<file path="src/rtl/fpga_prog_pkg.sv">
// Shared types and sizing helpers for the FPGA-side chip programming controller.
// Build option: FPGA_PROG_PARITY_EN appends one even-parity bit to every shifted word.
package fpga_prog_pkg;

  typedef enum logic [2:0] {
    StIdle,
    StRst,
    StShift,
    StWait,
    StDone,
    StError
  } prog_state_e;

  localparam int unsigned RetryW = 4;

`ifdef FPGA_PROG_PARITY_EN
  localparam int unsigned ParityBits = 1;
`else
  localparam int unsigned ParityBits = 0;
`endif

  // Number of bits clocked out per attempt.
  function automatic int unsigned num_bits(int unsigned cfg_w);
    return cfg_w + ParityBits;
  endfunction

  // Width of a counter that must hold values 0..max_val.
  function automatic int unsigned cnt_width(int unsigned max_val);
    return (max_val < 1) ? 1 : $clog2(max_val + 1);
  endfunction

endpackage

</file>
<file path="src/rtl/fpga_prog_ctrl_if.sv">
// Host-side control and chip-pin bundle of the programming controller.
// Build option: FPGA_PROG_PARITY_EN (no effect on the bundle itself).
interface fpga_prog_ctrl_if #(
  parameter int unsigned CFG_W = 5
);
  import fpga_prog_pkg::*;

  logic               i_start;
  logic [CFG_W-1:0]   i_cfg_word;
  logic               i_ready;
  logic               o_resetbAll;
  logic               o_sclk;
  logic               o_sdout;
  logic               o_busy;
  logic               o_done;
  logic               o_error;
  logic [RetryW-1:0]  o_retry_cnt;

  modport master (
    output i_start, i_cfg_word, i_ready,
    input  o_resetbAll, o_sclk, o_sdout, o_busy, o_done, o_error, o_retry_cnt
  );

  modport slave (
    input  i_start, i_cfg_word, i_ready,
    output o_resetbAll, o_sclk, o_sdout, o_busy, o_done, o_error, o_retry_cnt
  );

endinterface

</file>
<file path="src/rtl/prog_sclk_div.sv">
// Free-running divider emitting a one-cycle tick every 2**DIV_LOG2 enabled cycles.
// Build option: FPGA_PROG_PARITY_EN (not used here).
module prog_sclk_div #(
  parameter int unsigned DIV_LOG2 = 4
) (
  input  logic clk_i,
  input  logic rst_ni,
  input  logic en_i,
  input  logic clr_i,
  output logic tick_o
);

  logic [DIV_LOG2-1:0] cnt_q;

  always_ff @(posedge clk_i or negedge rst_ni) begin
    if (!rst_ni) begin
      cnt_q <= '0;
    end else if (clr_i) begin
      cnt_q <= '0;
    end else if (en_i) begin
      cnt_q <= cnt_q + DIV_LOG2'(1);
    end
  end

  assign tick_o = en_i && !clr_i && (cnt_q == {DIV_LOG2{1'b1}});

endmodule

</file>
<file path="src/rtl/fpga_prog_ctrl.sv">
// Resets the chip, shifts a configuration word MSB-first over sclk/sdout, waits for ready, retries.
// Build option: FPGA_PROG_PARITY_EN sends an even-parity bit after the LSB.
module fpga_prog_ctrl
  import fpga_prog_pkg::*;
#(
  parameter int unsigned      CFG_W       = 5,
  parameter logic [CFG_W-1:0] CFG_DEFAULT = 5'b00100,
  parameter bit               AUTO_START  = 1'b1,
  parameter int unsigned      DIV_LOG2    = 4,
  parameter int unsigned      RST_CYC     = 4,
  parameter int unsigned      READY_TO    = 255,
  parameter int unsigned      MAX_RETRY   = 3
) (
  input  logic            i_mainclk,
  input  logic            i_resetbFPGA,
  fpga_prog_ctrl_if.slave bus
);

  localparam int unsigned Nb   = num_bits(CFG_W);
  localparam int unsigned BitW = cnt_width(Nb);
  localparam int unsigned RstW = cnt_width(RST_CYC);
  localparam int unsigned ToW  = cnt_width(READY_TO);

  prog_state_e       state_q, state_d;
  logic [CFG_W-1:0]  cfg_q, cfg_d;
  logic [Nb-1:0]     sh_q, sh_d;
  logic [Nb-1:0]     tx_word;
  logic [RstW-1:0]   rst_cnt_q, rst_cnt_d;
  logic [BitW-1:0]   bit_cnt_q, bit_cnt_d;
  logic [ToW-1:0]    to_cnt_q, to_cnt_d;
  logic [RetryW-1:0] retry_q, retry_d;
  logic              auto_pend_q, auto_pend_d;
  logic              rdy_meta_q, rdy_sync_q;
  logic              sclk_q, sclk_d;
  logic              sdout_q, sdout_d;
  logic              resetb_q, resetb_d;
  logic              busy_q, busy_d;
  logic              done_q, done_d;
  logic              error_q, error_d;
  logic              div_tick;

`ifdef FPGA_PROG_PARITY_EN
  assign tx_word = {cfg_q, ^cfg_q};
`else
  assign tx_word = cfg_q;
`endif

  // Divider is held clear throughout RST so every SHIFT starts from a fresh half-period.
  prog_sclk_div #(
    .DIV_LOG2 (DIV_LOG2)
  ) u_sclk_div (
    .clk_i  (i_mainclk),
    .rst_ni (i_resetbFPGA),
    .en_i   (state_q == StShift),
    .clr_i  (state_q == StRst),
    .tick_o (div_tick)
  );

  always_comb begin
    state_d     = state_q;
    cfg_d       = cfg_q;
    sh_d        = sh_q;
    rst_cnt_d   = rst_cnt_q;
    bit_cnt_d   = bit_cnt_q;
    to_cnt_d    = to_cnt_q;
    retry_d     = retry_q;
    auto_pend_d = auto_pend_q;
    sclk_d      = sclk_q;
    sdout_d     = sdout_q;

    case (state_q)
      StIdle, StDone, StError: begin
        sclk_d  = 1'b1;
        sdout_d = 1'b0;
        if (bus.i_start || auto_pend_q) begin
          state_d     = StRst;
          cfg_d       = auto_pend_q ? CFG_DEFAULT : bus.i_cfg_word;
          retry_d     = '0;
          rst_cnt_d   = '0;
          auto_pend_d = 1'b0;
        end
      end
      StRst: begin
        if (rst_cnt_q == RstW'(RST_CYC - 1)) begin
          state_d   = StShift;
          sh_d      = tx_word;
          bit_cnt_d = '0;
          sclk_d    = 1'b1;
          sdout_d   = 1'b0;
        end else begin
          rst_cnt_d = rst_cnt_q + RstW'(1);
        end
      end
      StShift: begin
        if (div_tick) begin
          if (sclk_q) begin
            sclk_d  = 1'b0;
            sdout_d = sh_q[Nb-1];
            sh_d    = sh_q << 1;
          end else begin
            sclk_d = 1'b1;
            if (bit_cnt_q != BitW'(Nb)) begin
              bit_cnt_d = bit_cnt_q + BitW'(1);
            end
            if (bit_cnt_q == BitW'(Nb - 1)) begin
              state_d  = StWait;
              sdout_d  = 1'b0;
              to_cnt_d = '0;
            end
          end
        end
      end
      StWait: begin
        // Ready takes priority over a timeout landing on the same cycle.
        if (rdy_sync_q) begin
          state_d = StDone;
        end else if (to_cnt_q == ToW'(READY_TO)) begin
          if (retry_q < RetryW'(MAX_RETRY)) begin
            retry_d   = retry_q + RetryW'(1);
            rst_cnt_d = '0;
            state_d   = StRst;
          end else begin
            state_d = StError;
          end
        end else begin
          to_cnt_d = to_cnt_q + ToW'(1);
        end
      end
      default: begin
        state_d = StIdle;
      end
    endcase
  end

  // Status outputs follow the next state so they are registered yet cycle-aligned with it.
  assign resetb_d = (state_d != StRst);
  assign busy_d   = (state_d == StRst) || (state_d == StShift) || (state_d == StWait);
  assign done_d   = (state_d == StDone);
  assign error_d  = (state_d == StError);

  always_ff @(posedge i_mainclk or negedge i_resetbFPGA) begin
    if (!i_resetbFPGA) begin
      state_q     <= StIdle;
      cfg_q       <= '0;
      sh_q        <= '0;
      rst_cnt_q   <= '0;
      bit_cnt_q   <= '0;
      to_cnt_q    <= '0;
      retry_q     <= '0;
      auto_pend_q <= AUTO_START;
      rdy_meta_q  <= 1'b0;
      rdy_sync_q  <= 1'b0;
      sclk_q      <= 1'b1;
      sdout_q     <= 1'b0;
      resetb_q    <= 1'b0;
      busy_q      <= 1'b0;
      done_q      <= 1'b0;
      error_q     <= 1'b0;
    end else begin
      state_q     <= state_d;
      cfg_q       <= cfg_d;
      sh_q        <= sh_d;
      rst_cnt_q   <= rst_cnt_d;
      bit_cnt_q   <= bit_cnt_d;
      to_cnt_q    <= to_cnt_d;
      retry_q     <= retry_d;
      auto_pend_q <= auto_pend_d;
      rdy_meta_q  <= bus.i_ready;
      rdy_sync_q  <= rdy_meta_q;
      sclk_q      <= sclk_d;
      sdout_q     <= sdout_d;
      resetb_q    <= resetb_d;
      busy_q      <= busy_d;
      done_q      <= done_d;
      error_q     <= error_d;
    end
  end

  assign bus.o_resetbAll = resetb_q;
  assign bus.o_sclk      = sclk_q;
  assign bus.o_sdout     = sdout_q;
  assign bus.o_busy      = busy_q;
  assign bus.o_done      = done_q;
  assign bus.o_error     = error_q;
  assign bus.o_retry_cnt = retry_q;

endmodule

</file>
<file path="src/flat_wrapper.sv">
// flat-port wrapper written by rule: the top's interface ports become plain ports
module fpga_prog_ctrl_flat import fpga_prog_pkg::*;
#(
  parameter int unsigned      CFG_W       = 5,
  parameter logic [CFG_W-1:0] CFG_DEFAULT = 5'b00100,
  parameter bit               AUTO_START  = 1'b1,
  parameter int unsigned      DIV_LOG2    = 4,
  parameter int unsigned      RST_CYC     = 4,
  parameter int unsigned      READY_TO    = 255,
  parameter int unsigned      MAX_RETRY   = 3
)
  (i_mainclk, i_resetbFPGA, bus_i_start, bus_i_cfg_word, bus_i_ready, bus_o_resetbAll, bus_o_sclk, bus_o_sdout, bus_o_busy, bus_o_done, bus_o_error, bus_o_retry_cnt);
  fpga_prog_ctrl_if #(.CFG_W(CFG_W)) bus_i ();
  input  logic i_mainclk;
  input  logic i_resetbFPGA;
  input wire logic [$bits(bus_i.i_start)-1:0] bus_i_start;
  input wire logic [$bits(bus_i.i_cfg_word)-1:0] bus_i_cfg_word;
  input wire logic [$bits(bus_i.i_ready)-1:0] bus_i_ready;
  output wire logic [$bits(bus_i.o_resetbAll)-1:0] bus_o_resetbAll;
  output wire logic [$bits(bus_i.o_sclk)-1:0] bus_o_sclk;
  output wire logic [$bits(bus_i.o_sdout)-1:0] bus_o_sdout;
  output wire logic [$bits(bus_i.o_busy)-1:0] bus_o_busy;
  output wire logic [$bits(bus_i.o_done)-1:0] bus_o_done;
  output wire logic [$bits(bus_i.o_error)-1:0] bus_o_error;
  output wire logic [$bits(bus_i.o_retry_cnt)-1:0] bus_o_retry_cnt;
  assign bus_i.i_start = bus_i_start;
  assign bus_i.i_cfg_word = bus_i_cfg_word;
  assign bus_i.i_ready = bus_i_ready;
  assign bus_o_resetbAll = bus_i.o_resetbAll;
  assign bus_o_sclk = bus_i.o_sclk;
  assign bus_o_sdout = bus_i.o_sdout;
  assign bus_o_busy = bus_i.o_busy;
  assign bus_o_done = bus_i.o_done;
  assign bus_o_error = bus_i.o_error;
  assign bus_o_retry_cnt = bus_i.o_retry_cnt;
  fpga_prog_ctrl #(.CFG_W(CFG_W), .CFG_DEFAULT(CFG_DEFAULT), .AUTO_START(AUTO_START), .DIV_LOG2(DIV_LOG2), .RST_CYC(RST_CYC), .READY_TO(READY_TO), .MAX_RETRY(MAX_RETRY)) u_core (.i_mainclk(i_mainclk), .i_resetbFPGA(i_resetbFPGA), .bus(bus_i));
endmodule
</file>
<file path="config.mk">
export PLATFORM = ihp-sg13g2
export DESIGN_NAME = fpga_prog_ctrl_flat
export DESIGN_NICKNAME = d
export VERILOG_FILES = /design/src/rtl/fpga_prog_pkg.sv /design/src/rtl/fpga_prog_ctrl_if.sv /design/src/rtl/prog_sclk_div.sv /design/src/rtl/fpga_prog_ctrl.sv /design/src/flat_wrapper.sv
export SDC_FILE = /design/constraint.sdc
export NUM_CORES = 1
export LEC_CHECK = 0
export BUFFER_PORTS_ARGS = -buffer_cell sg13g2_buf_2
export CORE_MARGIN = 20
export CORE_UTILIZATION = 50
export CTS_BUF_LIST = sg13g2_buf_8
export CTS_CLUSTER_SIZE = 7
export DETAILED_ROUTE_END_ITERATION = 10
export GPL_ROUTABILITY_DRIVEN = 0
export PLACE_DENSITY = 0.71
export SLEW_MARGIN = 20
export SYNTH_ARGS = -nofsm -noshare
export SYNTH_HDL_FRONTEND = slang
export SYNTH_SLANG_ARGS = --single-unit
</file>
<file path="constraint.sdc">
create_clock -name i_mainclk -period 1.6 [get_ports i_mainclk]
set_clock_uncertainty 0.05 [all_clocks]
set_input_delay 0.4 -clock i_mainclk [delete_from_list [all_inputs] [get_ports i_mainclk]]
set_output_delay 0.4 -clock i_mainclk [all_outputs]
set_load 0.005 [all_outputs]
</file>
==> run summary, run 1 <==
STA
-----------------------------------------------------------------------------
Number of endpoints failing setup at the final stage                        0
Pins over their fanout limit                                                0
Final hold violations                                                       0
Worst slew pin tran                                                  0.364 ns
Max Fclk                                                              735 MHz
Total negative slack for setup checks                                    0 ns
Final clock period utilization by the worst path                        85.1%
Unrepaired setup endpoints after global routing                            no
Normalized max-slew margin                                              85.5%
Count of final max-slew check failures                                      0
Time the final worst path needs with I/O delays and setup             1.36 ns

FINAL LAYOUT
-----------------------------------------------------------------------------
Final #Nets                                                               272
Synthesis-to-finish area growth                                         12.5%
Final std cell area, no fill                                     0.00429 sq mm
Ant. Diodes                                                                 0
Number of fill cells                                                      380
Fraction of final layout cells sized beyond drive strength 1            12.1%

SYNTHESIS
-----------------------------------------------------------------------------
Proportion of synthesized chip area in sequential cells                 56.5%
Synth Flop Type                                                  sg13g2_dfrbpq_1
Number of flip-flops and latches in the synthesized netlist                44
Yosys warnings                                                              1
Mean instance size in the synthesized netlist                      17.1 sq um
Synth Net Count                                                           232
Count of distinct cell types in the synthesized netlist                    26
Mapped Area                                                      0.00382 sq mm
Synthesized netlist cell count                                            223

CTS
-----------------------------------------------------------------------------
Clock tree buffer depth                                                     2
Number of buffers added by the clock tree synthesis step                    9
H-Tree Level Count                                                          3
Number of buffers added to fix hold violations after cts                    0
Insertion delay to the later sink of the worst-skew pair              0.17 ns
Clock sink count                                                           44
CTS tree                                                                 done
Count of instances resized after the clock tree is built                    0
Cell chosen for the clock root                                   sg13g2_buf_8
CTS clk-pin slew, worst paths                                         0.03 ns
Post-CTS setup buffers                                                      0

DRT
-----------------------------------------------------------------------------
Final routed wire length divided by cell count                        21.5 um
DR DRC count                                                                0
Pre-antenna DRT Iters                                                       4
Post-DRT Antenna Nets                                                       0
Number of vias per cell after detailed routing                           6.03
DRC violation total after the first TritonRoute iteration                  72
Sum of Metal4 wire segment lengths after detailed routing               68 um
Highest routed layer                                                   Metal4
Routed length on Metal2                                               2820 um
WL Metal3                                                             2800 um
Vias post-DR                                                             1599
Total wirelength of the detailed-routed design                        5690 um

CRITICAL PATH
-----------------------------------------------------------------------------
Critical Path End Type                                               register
Slowest cell on the critical path                                sg13g2_dfrbpq_1
R2r setup slk                                                         0.24 ns
Crit path cell chain                                             nor2b_2 > nor2b_1 > and2_1 > or4_1 > nand3_1 > a21o_1
Critical path startpoint                                         u_core.state_q[0]
Type of the worst setup path                                       reg -> reg
Worst EP required                                                     1.61 ns
FF-to-FF Start                                                   u_core.state_q[0]
Biggest cell delay along the critical path                            0.22 ns
Crit path launch type                                                register
Cell depth of the worst flop-to-flop path                                   6
Worst-path maximum fanout                                                   6
Dominant delay contributor by cell family on the critical path   simple AND/OR/NAND/NOR gates
Buffers and inverters on the worst path                                     0
FF-to-FF End                                                     u_core.rst_cnt_q[1]
Critical path arrival                                                 1.37 ns

GLOBAL ROUTING
-----------------------------------------------------------------------------
Antenna violations before repair                                            0
First-pass GRT wire length                                            9320 um
Total grt overflow                                                          0
All-layer global routing usage                                          5.25%
Largest net degree at the start of global routing                           9
Via count of the first global-routing pass                               1692

HOLD PATH
-----------------------------------------------------------------------------
Endpoint of the worst hold path                                  u_core.rdy_sync_q
Worst hold-check path type                                         reg -> reg
Start point of the worst hold path                               u_core.rdy_meta_q
Hold Path Stages                                                            0

FLOORPLAN
-----------------------------------------------------------------------------
Count of pins on the block boundary                                        19
Effective utilization at floorplan                                      52.8%
Cell Rows                                                                  22
Die area                                                         0.0162 sq mm
N_taps                                                                      0
Die Span Y                                                             127 um
Area of the placeable core                                       0.00722 sq mm
Die width                                                              127 um

PLACEMENT
-----------------------------------------------------------------------------
Port Buffers                                                               18
Hpwl dp                                                               4320 um
Placed Area                                                      0.00406 sq mm

OUTCOME
-----------------------------------------------------------------------------
Run status                                                          completed

POWER
-----------------------------------------------------------------------------
Leakage                                                                206 nW
Power density over cell area                                      504 mW/mm^2
Peak supply drop                                                      4570 uV

FLOW RUN
-----------------------------------------------------------------------------
Number of violations of the max-capacitance limit                           0

cell type report:
type	instances	area [sq um]	share of cell area, %
sequential	44	2160	50.2
inverter	17	92.5	2.16
timing repair buffer	34	285	6.64
multi-input combinational	157	1530	35.5
clock buffer	9	212	4.95
clock inverter	4	21.8	0.507
worst max path at each step:
stage	end	cells after the start
3_5_place_dp	u_core.bus.o_retry_cnt[1]	8
2_1_floorplan	u_core.rst_cnt_q[0]	6
6_report	u_core.rst_cnt_q[1]	6
3_3_place_gp	u_core.rst_cnt_q[0]	6
5_1_grt	u_core.rst_cnt_q[0]	6
4_1_cts	u_core.rst_cnt_q[1]	6
power breakdown:
group          switching (mW)  internal [mW]
combinational          0.0165        0.00892
sequential           0.000894           1.45
clock                   0.270          0.420
total                   0.288           1.88
cells in the final DEF, fill, tap and decap left out, types with 2 or more instances in the layout:
cell             count
sg13g2_or2_1         3
sg13g2_a21oi_1      14
sg13g2_a22oi_1       2
sg13g2_dfrbpq_1     44
sg13g2_nand2b_1      9
sg13g2_mux2_1        8
sg13g2_buf_8         9
sg13g2_nor2_1       20
sg13g2_nor2b_1      12
sg13g2_nand3b_1      2
sg13g2_inv_1        21
sg13g2_buf_2        21
sg13g2_nand3_1      11
sg13g2_and2_1        8
sg13g2_nand2_1      11
sg13g2_a21o_1        6
sg13g2_o21ai_1      30
sg13g2_buf_1        13
sg13g2_nand4_1       5
sg13g2_nor3_1        7
sg13g2_xnor2_1       3
synth_stat cells (2+ instances only):
cell              n  area [sq um]
sg13g2_a21o_1     6          76.2
sg13g2_xnor2_1    3          43.5
sg13g2_a21oi_1   14           127
sg13g2_dfrbpq_1  44          2160
sg13g2_nand2_1   11          79.8
sg13g2_and2_1     8          72.6
sg13g2_nor2b_1   12           109
sg13g2_nor3_1     7          63.5
sg13g2_nand3_1   11          99.8
sg13g2_inv_1     17          92.5
sg13g2_a22oi_1    2          21.7
sg13g2_mux2_1     8           145
sg13g2_nand3b_1   2          25.4
sg13g2_nand2b_1   9          81.6
sg13g2_or2_1      3          27.2
sg13g2_nand4_1    5          54.4
sg13g2_buf_1      2          14.5
sg13g2_o21ai_1   30           272
sg13g2_nor2_1    20           145
sg13g2_buf_2      3          27.2
cells by family after synthesis:
kind of cell,after synthesis,synth area share (%)
AO/OA/AOI/OAI,53,13.4
buffers and inverters,22,3.52
flip-flops,44,56.5
multiplexers,8,3.80
XOR/XNOR,3,1.14
AND/OR/NAND/NOR,93,21.6
through the flow:
| step | hold slack, ns | worst slack, ns | utilization [%] | power [mW] | instances |
|---|---|---|---|---|---|
| final | 0.144 | 0.239 | 59.4 | 2.16 | 265 |
| after detailed placement | 0.138 | 0.223 | 56.2 | 1.49 | 252 |
| after floorplan | 0.134 | 0.377 | - | 1.46 | 223 |
| after global routing | 0.150 | 0.103 | 59.4 | 2.22 | 265 |
| after CTS | 0.145 | 0.206 | 59.4 | 2.18 | 265 |
| after global placement | 0.134 | 0.254 | 56.2 | 1.49 | 252 |
routing by layer:
| layer | up-vias | global-route usage, % |
|---|---|---|
| Metal1 | 882 | - |
| Metal2 | 708 | 12.4 |
| Metal4 | 0 | 0 |
| Metal3 | 9 | 8.94 |
| Metal5 | - | 0 |
registers in the layout (all words and copies together), names as in the netlist:
name / cells
u_core.to_cnt_q: 8
u_core.cfg_q: 5
u_core.sh_q: 5
u_core.bus.o_retry_cnt: 4
u_core.u_sclk_div.cnt_q: 4
u_core.bit_cnt_q: 3
u_core.rst_cnt_q: 3
u_core.state_q: 3
u_core.auto_pend_q: 1
u_core.bus.o_busy: 1
u_core.bus.o_done: 1
u_core.bus.o_error: 1
u_core.bus.o_resetbAll: 1
u_core.bus.o_sclk: 1
u_core.bus.o_sdout: 1
u_core.rdy_meta_q: 1
u_core.rdy_sync_q: 1
(Power assumes the default switching activity.)
==> inputs of run 2 (changes only) <==
ABC_AREA = 1   (was unset)
==> run 2 against run 1 <==
Sequential power about the same. Design area up 1.6%. Global-route usage down 0.059 points. Hold slack better by 0.0013 ns. Setup slack worse by 0.10 ns. Critical endpoint unchanged. Largest power group unchanged. Via count up 6.8%. Clock power about the same. First-iteration DRC count up 38%. Die area down 0.26%.
==> run summary, run 2 <==
SYNTHESIS
-------------------------------------------------------------------------------------
Synth Flop Type                                                          sg13g2_dfrbpq_1
Synth Net Count                                                                   258
Yosys top cell area share                                                       56.7%
Number of flip-flops and latches in the synthesized netlist                        44
Most frequently used cell type in the post-synthesis netlist             sg13g2_nand2_1
Most frequent cells after synthesis                                      sg13g2_nand2_1 (50), sg13g2_dfrbpq_1 (44), sg13g2_inv_1 (37), sg13g2_o21ai_1 (28), sg13g2_a21oi_1 (26)
Synthesized netlist cell count                                                    249
Most area-hungry cell type in the Yosys netlist                          sg13g2_dfrbpq_1
Count of distinct cell types in the synthesized netlist                            22
Proportion of synthesized chip area in sequential cells                         56.7%
Mean instance size in the synthesized netlist                              15.3 sq um
Largest cells by area after synthesis                                    sg13g2_dfrbpq_1 (57%), sg13g2_nand2_1 (9.5%), sg13g2_o21ai_1 (6.7%)
Yosys warnings                                                                      1
Mapped Area                                                              0.00380 sq mm

FINAL LAYOUT
-------------------------------------------------------------------------------------
Share of the core filled with cells                                             60.3%
Most frequent standard cell in the layout excluding fill and tap cells   sg13g2_nand2_1
Register ranked first by flip-flop count                                 u_core.to_cnt_q
Ant. Diodes                                                                         0
Final cell count without fillers                                                  298
Largest regs                                                             u_core.to_cnt_q (8), u_core.cfg_q (5), u_core.sh_q (5)
Final #Nets                                                                       305
Leading cell types in the layout, fill and taps excluded                 sg13g2_nand2_1 (49), sg13g2_dfrbpq_1 (44), sg13g2_inv_1 (41), sg13g2_o21ai_1 (28), sg13g2_a21oi_1 (25)
Number of fill cells                                                              385
Max FFs per register                                                                8
Fraction of final layout cells sized beyond drive strength 1                    14.1%
Synthesis-to-finish area growth                                                 14.7%

FLOORPLAN
-------------------------------------------------------------------------------------
Die Span Y                                                                     127 um
Count of pins on the block boundary                                                19
N_taps                                                                              0
Cell Rows                                                                          22
Effective utilization at floorplan                                              52.6%
Die area                                                                 0.0162 sq mm
Die width                                                                      127 um
Area of the placeable core                                               0.00722 sq mm

STA
-------------------------------------------------------------------------------------
Number of endpoints failing setup at the final stage                                0
Time the final worst path needs with I/O delays and setup                     1.46 ns
Count of final max-slew check failures                                              0
Pins over their fanout limit                                                        0
Unrepaired setup endpoints after global routing                                    no
Final clock period utilization by the worst path                                91.4%
Final hold violations                                                               0
Max Fclk                                                                      684 MHz
Total negative slack for setup checks                                            0 ns
Worst slew pin tran                                                          0.216 ns
Normalized max-slew margin                                                      91.4%

CTS
-------------------------------------------------------------------------------------
H-Tree Level Count                                                                  3
Clock tree buffer depth                                                             2
CTS tree                                                                         done
CTS clk-pin slew, worst paths                                                 0.03 ns
Number of buffers added by the clock tree synthesis step                            9
Cell chosen for the clock root                                           sg13g2_buf_8
Insertion delay to the later sink of the worst-skew pair                      0.17 ns
Clock sink count                                                                   44
Number of buffers added to fix hold violations after cts                            0

DRT
-------------------------------------------------------------------------------------
DRC violation total after the first TritonRoute iteration                          99
Final routed wire length divided by cell count                                19.0 um
Sum of Metal4 wire segment lengths after detailed routing                      138 um
WL Metal3                                                                     2740 um
DR DRC count                                                                        0
Post-DRT Antenna Nets                                                               0
Pre-antenna DRT Iters                                                               4
Vias post-DR                                                                     1707
Total wirelength of the detailed-routed design                                5670 um
Routed length on Metal2                                                       2790 um
Number of vias per cell after detailed routing                                   5.73

HOLD PATH
-------------------------------------------------------------------------------------
Hold Path Stages                                                                    0
Worst hold-check path type                                                 reg -> reg
Endpoint of the worst hold path                                          u_core.rdy_sync_q
Start point of the worst hold path                                       u_core.rdy_meta_q

CRITICAL PATH
-------------------------------------------------------------------------------------
Critical Path End Type                                                       register
Worst-path maximum fanout                                                           5
Dominant delay contributor by cell family on the critical path           simple AND/OR/NAND/NOR gates
Slowest cell on the critical path                                        sg13g2_dfrbpq_1
R2r setup slk                                                                 0.14 ns
Type of the worst setup path                                               reg -> reg
Buffers and inverters on the worst path                                             1
FF-to-FF Start                                                           u_core.to_cnt_q[0]
FF-to-FF End                                                             u_core.rst_cnt_q[1]
Crit path cell chain                                                     nand3_1 > nor3_2 > nand4_1 > nand2_1 > nand2_2 > nand2_1 > nand3_1 > buf_4 > nand2_1 > nand2_1
Cell depth of the worst flop-to-flop path                                          10
Critical path arrival                                                         1.47 ns
Biggest cell delay along the critical path                                    0.21 ns
Most repeated library cell on the critical path                          sg13g2_nand2_1
Crit path launch type                                                        register
Worst EP required                                                             1.60 ns

PLACEMENT
-------------------------------------------------------------------------------------
Port Buffers                                                                       18
Placed Cells                                                                      282
Hpwl dp                                                                       4360 um

GLOBAL ROUTING
-------------------------------------------------------------------------------------
Total grt overflow                                                                  0
Via count of the first global-routing pass                                       1730
Largest net degree at the start of global routing                                   9
First-pass GRT wire length                                                    9420 um
Antenna violations before repair                                                    0
All-layer global routing usage                                                  5.19%

POWER
-------------------------------------------------------------------------------------
Power density over cell area                                              498 mW/mm^2
Peak supply drop                                                              6950 uV
Leakage                                                                        201 nW
Total power                                                                   2.17 mW

OUTCOME
-------------------------------------------------------------------------------------
Run status                                                                  completed

FLOW RUN
-------------------------------------------------------------------------------------
Number of violations of the max-capacitance limit                                   0

run 2: per-stage QoR:
stage	cell area [sq um]	hold slack, ns	setup slack [ns]
finish	4360	0.145	0.138
global route	4360	0.149	0.0119
floorplan	3800	0.134	0.366
global placement	4080	0.136	0.109
CTS	4310	0.147	0.0980
detailed placement	4080	0.139	0.0965
run 2: repair_timing:
item,in CTS,in global routing
hold endpoints to repair,0,0
endpoints found under the setup margin,0,14
gates resized for setup,0,5
setup buffers,0,3
run 2: cell families after synthesis:
| family | Yosys count | synth area share (%) |
|---|---|---|
| simple gates | 107 | 23.1 |
| buf+inv | 41 | 6.21 |
| compound gates | 56 | 13.6 |
| xor+xnor | 1 | 0.382 |
| flops | 44 | 56.7 |
run 2: worst reg2reg max path: stages (launching register included):
cell             delay [ns]
sg13g2_dfrbpq_1        0.21
sg13g2_nand3_1         0.17
sg13g2_nor3_2          0.14
sg13g2_nand4_1         0.20
sg13g2_nand2_1         0.15
sg13g2_nand2_2         0.11
sg13g2_nand2_1         0.05
sg13g2_nand3_1         0.09
sg13g2_buf_4           0.10
sg13g2_nand2_1         0.03
sg13g2_nand2_1         0.04
run 2: final cells by class:
cell class              count  area (sq um)  share of cell area [%]
multi-input cells         164          1430                    32.8
clock inverters             4          21.8                   0.499
clock buffers               9           212                    4.87
repair buffers             39           328                    7.53
flip-flops and latches     44          2160                    49.4
inverters                  38           212                    4.87
run 2: power breakdown:
part | switching [mW] | internal (mW)
Sequential | 0.000310 | 1.46
Clock | 0.269 | 0.420
Combinational | 0.0166 | 0.00851
Total | 0.286 | 1.89
run 2: worst max path at each step:
| stage | from | end | depth (start not counted) |
|---|---|---|---|
| 2_1_floorplan | u_core.to_cnt_q[1] | u_core.bus.o_retry_cnt[0] | 8 |
| 3_3_place_gp | u_core.to_cnt_q[1] | u_core.bus.o_retry_cnt[0] | 8 |
| 3_5_place_dp | u_core.to_cnt_q[1] | u_core.bus.o_retry_cnt[0] | 8 |
| 4_1_cts | u_core.to_cnt_q[1] | u_core.bus.o_retry_cnt[0] | 8 |
| 5_1_grt | u_core.to_cnt_q[1] | u_core.rst_cnt_q[1] | 10 |
| 6_report | u_core.to_cnt_q[0] | u_core.rst_cnt_q[1] | 10 |
run 2: metal layers:
layer | track usage (%) | up-vias | share of wire, %
Metal2 | 12.0 | 749 | 49
Metal3 | 9.09 | 29 | 48
Metal4 | 0 | 0 | 2.4
Metal1 | - | 929 | -
Metal5 | 0 | - | 0
==> inputs of run 3 (changes only) <==
REMOVE_ABC_BUFFERS = 1   (was unset)
SYNTH_HIERARCHICAL = 1   (was unset)
==> run 3 against run 2 <==
Total power decreased by 0.17%. Maximum frequency decreased by 4.1%. First-iteration DRC count down 33%. Combinational power increased by 7%. Design area is 1.5% higher. Hold slack improved by 0.0076 ns. Setup slack lost 0.063 ns. Clock-buffer cell count stayed put. Largest power group unchanged.
==> run summary, run 3 <==
STA
-------------------------------------------------------------------------------------
Worst hold margin                                                            0.152 ns
Number of endpoints failing setup at the final stage                                0
Normalized max-slew margin                                                      90.6%
Time the final worst path needs with I/O delays and setup                     1.53 ns
Max Fclk                                                                      656 MHz
Final clock period utilization by the worst path                                95.3%
Final hold violations                                                               0
Unrepaired setup endpoints after global routing                                   yes
Worst slew pin tran                                                          0.235 ns
Pins over their fanout limit                                                        0
Slack of the critical path                                                  0.0745 ns
Count of final max-slew check failures                                              0

SYNTHESIS
-------------------------------------------------------------------------------------
Most frequently used cell type in the post-synthesis netlist             sg13g2_nand2_1
Yosys warnings                                                                      5
Mapped Area                                                              0.00382 sq mm
Most frequent cells after synthesis                                      sg13g2_nand2_1 (47), sg13g2_dfrbpq_1 (44), sg13g2_inv_1 (37), sg13g2_nor2_1 (26), sg13g2_o21ai_1 (23)
Synthesized netlist cell count                                                    252
Count of distinct cell types in the synthesized netlist                            21
Proportion of synthesized chip area in sequential cells                         56.4%
Most area-hungry cell type in the Yosys netlist                          sg13g2_dfrbpq_1
Yosys top cell area share                                                       56.4%
Mean instance size in the synthesized netlist                              15.2 sq um
Largest cells by area after synthesis                                    sg13g2_dfrbpq_1 (56%), sg13g2_nand2_1 (8.9%), sg13g2_o21ai_1 (5.5%)
Number of flip-flops and latches in the synthesized netlist                        44
Synth Flop Type                                                          sg13g2_dfrbpq_1

PLACEMENT
-------------------------------------------------------------------------------------
Placed Area                                                              0.00412 sq mm
Worst setup slack after placement                                          -0.0212 ns
Placed Cells                                                                      288
Hpwl dp                                                                       4470 um
Port Buffers                                                                       18

POWER
-------------------------------------------------------------------------------------
Leakage                                                                        200 nW
Power density over cell area                                              490 mW/mm^2
Peak supply drop                                                              5570 uV
Total power                                                                   2.17 mW

FINAL LAYOUT
-------------------------------------------------------------------------------------
Max FFs per register                                                                8
Register ranked first by flip-flop count                                 u_core/to_cnt_q
Fraction of final layout cells sized beyond drive strength 1                    16.7%
Final std cell area, no fill                                             0.00443 sq mm
Final #Nets                                                                       313
Largest regs                                                             u_core/to_cnt_q (8), u_core/cfg_q (5), u_core/sh_q (5)
Most frequent standard cell in the layout excluding fill and tap cells   sg13g2_nand2_1
Synthesis-to-finish area growth                                                 15.8%
Number of fill cells                                                              371
Ant. Diodes                                                                         0
Final cell count without fillers                                                  306
Leading cell types in the layout, fill and taps excluded                 sg13g2_nand2_1 (47), sg13g2_dfrbpq_1 (44), sg13g2_inv_1 (41), sg13g2_nor2_1 (24), sg13g2_buf_1 (24)

CTS
-------------------------------------------------------------------------------------
H-Tree Level Count                                                                  3
Insertion delay to the later sink of the worst-skew pair                      0.17 ns
Number of buffers added to fix hold violations after cts                            0
Cell chosen for the clock root                                           sg13g2_buf_8
Clock sink count                                                                   44
CTS tree                                                                         done
CTS clk-pin slew, worst paths                                                 0.03 ns
Number of buffers added by the clock tree synthesis step                            9
Clock tree buffer depth                                                             2

OUTCOME
-------------------------------------------------------------------------------------
Run status                                                                  completed

FLOORPLAN
-------------------------------------------------------------------------------------
Cell Rows                                                                          22
Effective utilization at floorplan                                              52.9%
Die Span Y                                                                     127 um
Die area                                                                 0.0162 sq mm
N_taps                                                                              0
Area of the placeable core                                               0.00722 sq mm
Count of pins on the block boundary                                                19
Die width                                                                      127 um

CRITICAL PATH
-------------------------------------------------------------------------------------
Worst-path maximum fanout                                                           5
Critical path arrival                                                         1.53 ns
Crit path launch type                                                        register
Worst EP required                                                             1.60 ns
Type of the worst setup path                                               reg -> reg
Critical Path End Type                                                       register

GLOBAL ROUTING
-------------------------------------------------------------------------------------
Largest net degree at the start of global routing                                   9
Total grt overflow                                                                  0
All-layer global routing usage                                                  5.25%
Antenna violations before repair                                                    0
Via count of the first global-routing pass                                       1701
First-pass GRT wire length                                                    9420 um

DRT
-------------------------------------------------------------------------------------
Number of vias per cell after detailed routing                                   5.55
Vias post-DR                                                                     1699
Post-DRT Antenna Nets                                                               0
Total wirelength of the detailed-routed design                                5740 um
DRC violation total after the first TritonRoute iteration                          66
Final routed wire length divided by cell count                                18.8 um
DR DRC count                                                                        0
Pre-antenna DRT Iters                                                               4

FLOW RUN
-------------------------------------------------------------------------------------
Number of violations of the max-capacitance limit                                   0

HOLD PATH
-------------------------------------------------------------------------------------
Worst hold-check path type                                                 reg -> reg

[run 3: worst max-delay path, stage by stage, from the launching register on]
cell and delay (ns):
sg13g2_dfrbpq_1 0.18, sg13g2_inv_1 0.05, sg13g2_nor3_2 0.09, sg13g2_nor2b_2 0.14, sg13g2_nand2_2 0.06, sg13g2_nor3_2 0.09, sg13g2_inv_1 0.05, sg13g2_o21ai_1 0.09
sg13g2_nor2b_2 0.19, sg13g2_nand2_2 0.10, sg13g2_nand2_2 0.06, sg13g2_nor2_2 0.04, sg13g2_nand3_1 0.05, sg13g2_buf_4 0.10, sg13g2_nand2_1 0.05, sg13g2_nand2_1 0.03
[run 3: power breakdown]
| group | internal (mW) | switching (mW) |
|---|---|---|
| Combinational | 0.00918 | 0.0178 |
| Sequential | 1.45 | 0.000833 |
| Clock | 0.420 | 0.271 |
[run 3: final cells by class]
cell class              count  area [sq um]  area share (%)
flip-flops and latches     44          2160            48.7
multi-input cells         165          1450            32.8
repair buffers             44           361            8.16
inverters                  40           223            5.04
clock buffers               9           212            4.80
clock inverters             4          21.8           0.492
[run 3: what timing repair did]
action | CTS | global route
pin swaps | 1 | 0
setup buffers | 3 | 2
resized for setup | 0 | 5
setup endpoints to repair | 4 | 14
[run 3: path summary, 6_finish.rpt]
check	slack, ns	startpoint	endpoint	cells past startpoint
min in group asynchronous	0.40	i_resetbFPGA	u_core/cfg_q[3]	1
max in group asynchronous	0.67	i_resetbFPGA	u_core/bus.o_busy	3
min reg2reg	0.15	u_core/rdy_meta_q	u_core/rdy_sync_q	0
max	0.07	u_core/state_q[1]	u_core/rst_cnt_q[2]	15
min	0.15	u_core/rdy_meta_q	u_core/rdy_sync_q	0
max reg2reg	0.07	u_core/state_q[1]	u_core/rst_cnt_q[2]	15
[run 3: cells by family after synthesis]
logic type / after synthesis / share of synthesized area [%]
and+or+nand+nor: 120 / 26.2
DFF: 44 / 56.4
xor gates and xnor gates: 1 / 0.380
buffers and inverters: 43 / 6.41
AOI/OAI and AO/OA: 44 / 10.6
[run 3: metrics by stage]
| step | utilization [%] | TNS [ns] |
|---|---|---|
| after floorplan | - | -6.14 |
| after global placement | 57.0 | 0 |
| after detailed placement | 57.0 | -0.0608 |
| after CTS | 60.6 | 0 |
| after global routing | 61.3 | -0.110 |
| final | 61.3 | 0 |
[run 3: metal layers]
layer	routed length [um]	vias up	part of all wire [%]	track usage, %
Metal1	-	948	-	-
Metal2	3140	736	55	13.0
Metal3	2540	15	44	8.53
Metal4	58	0	1.0	0
Metal5	0	-	0	0
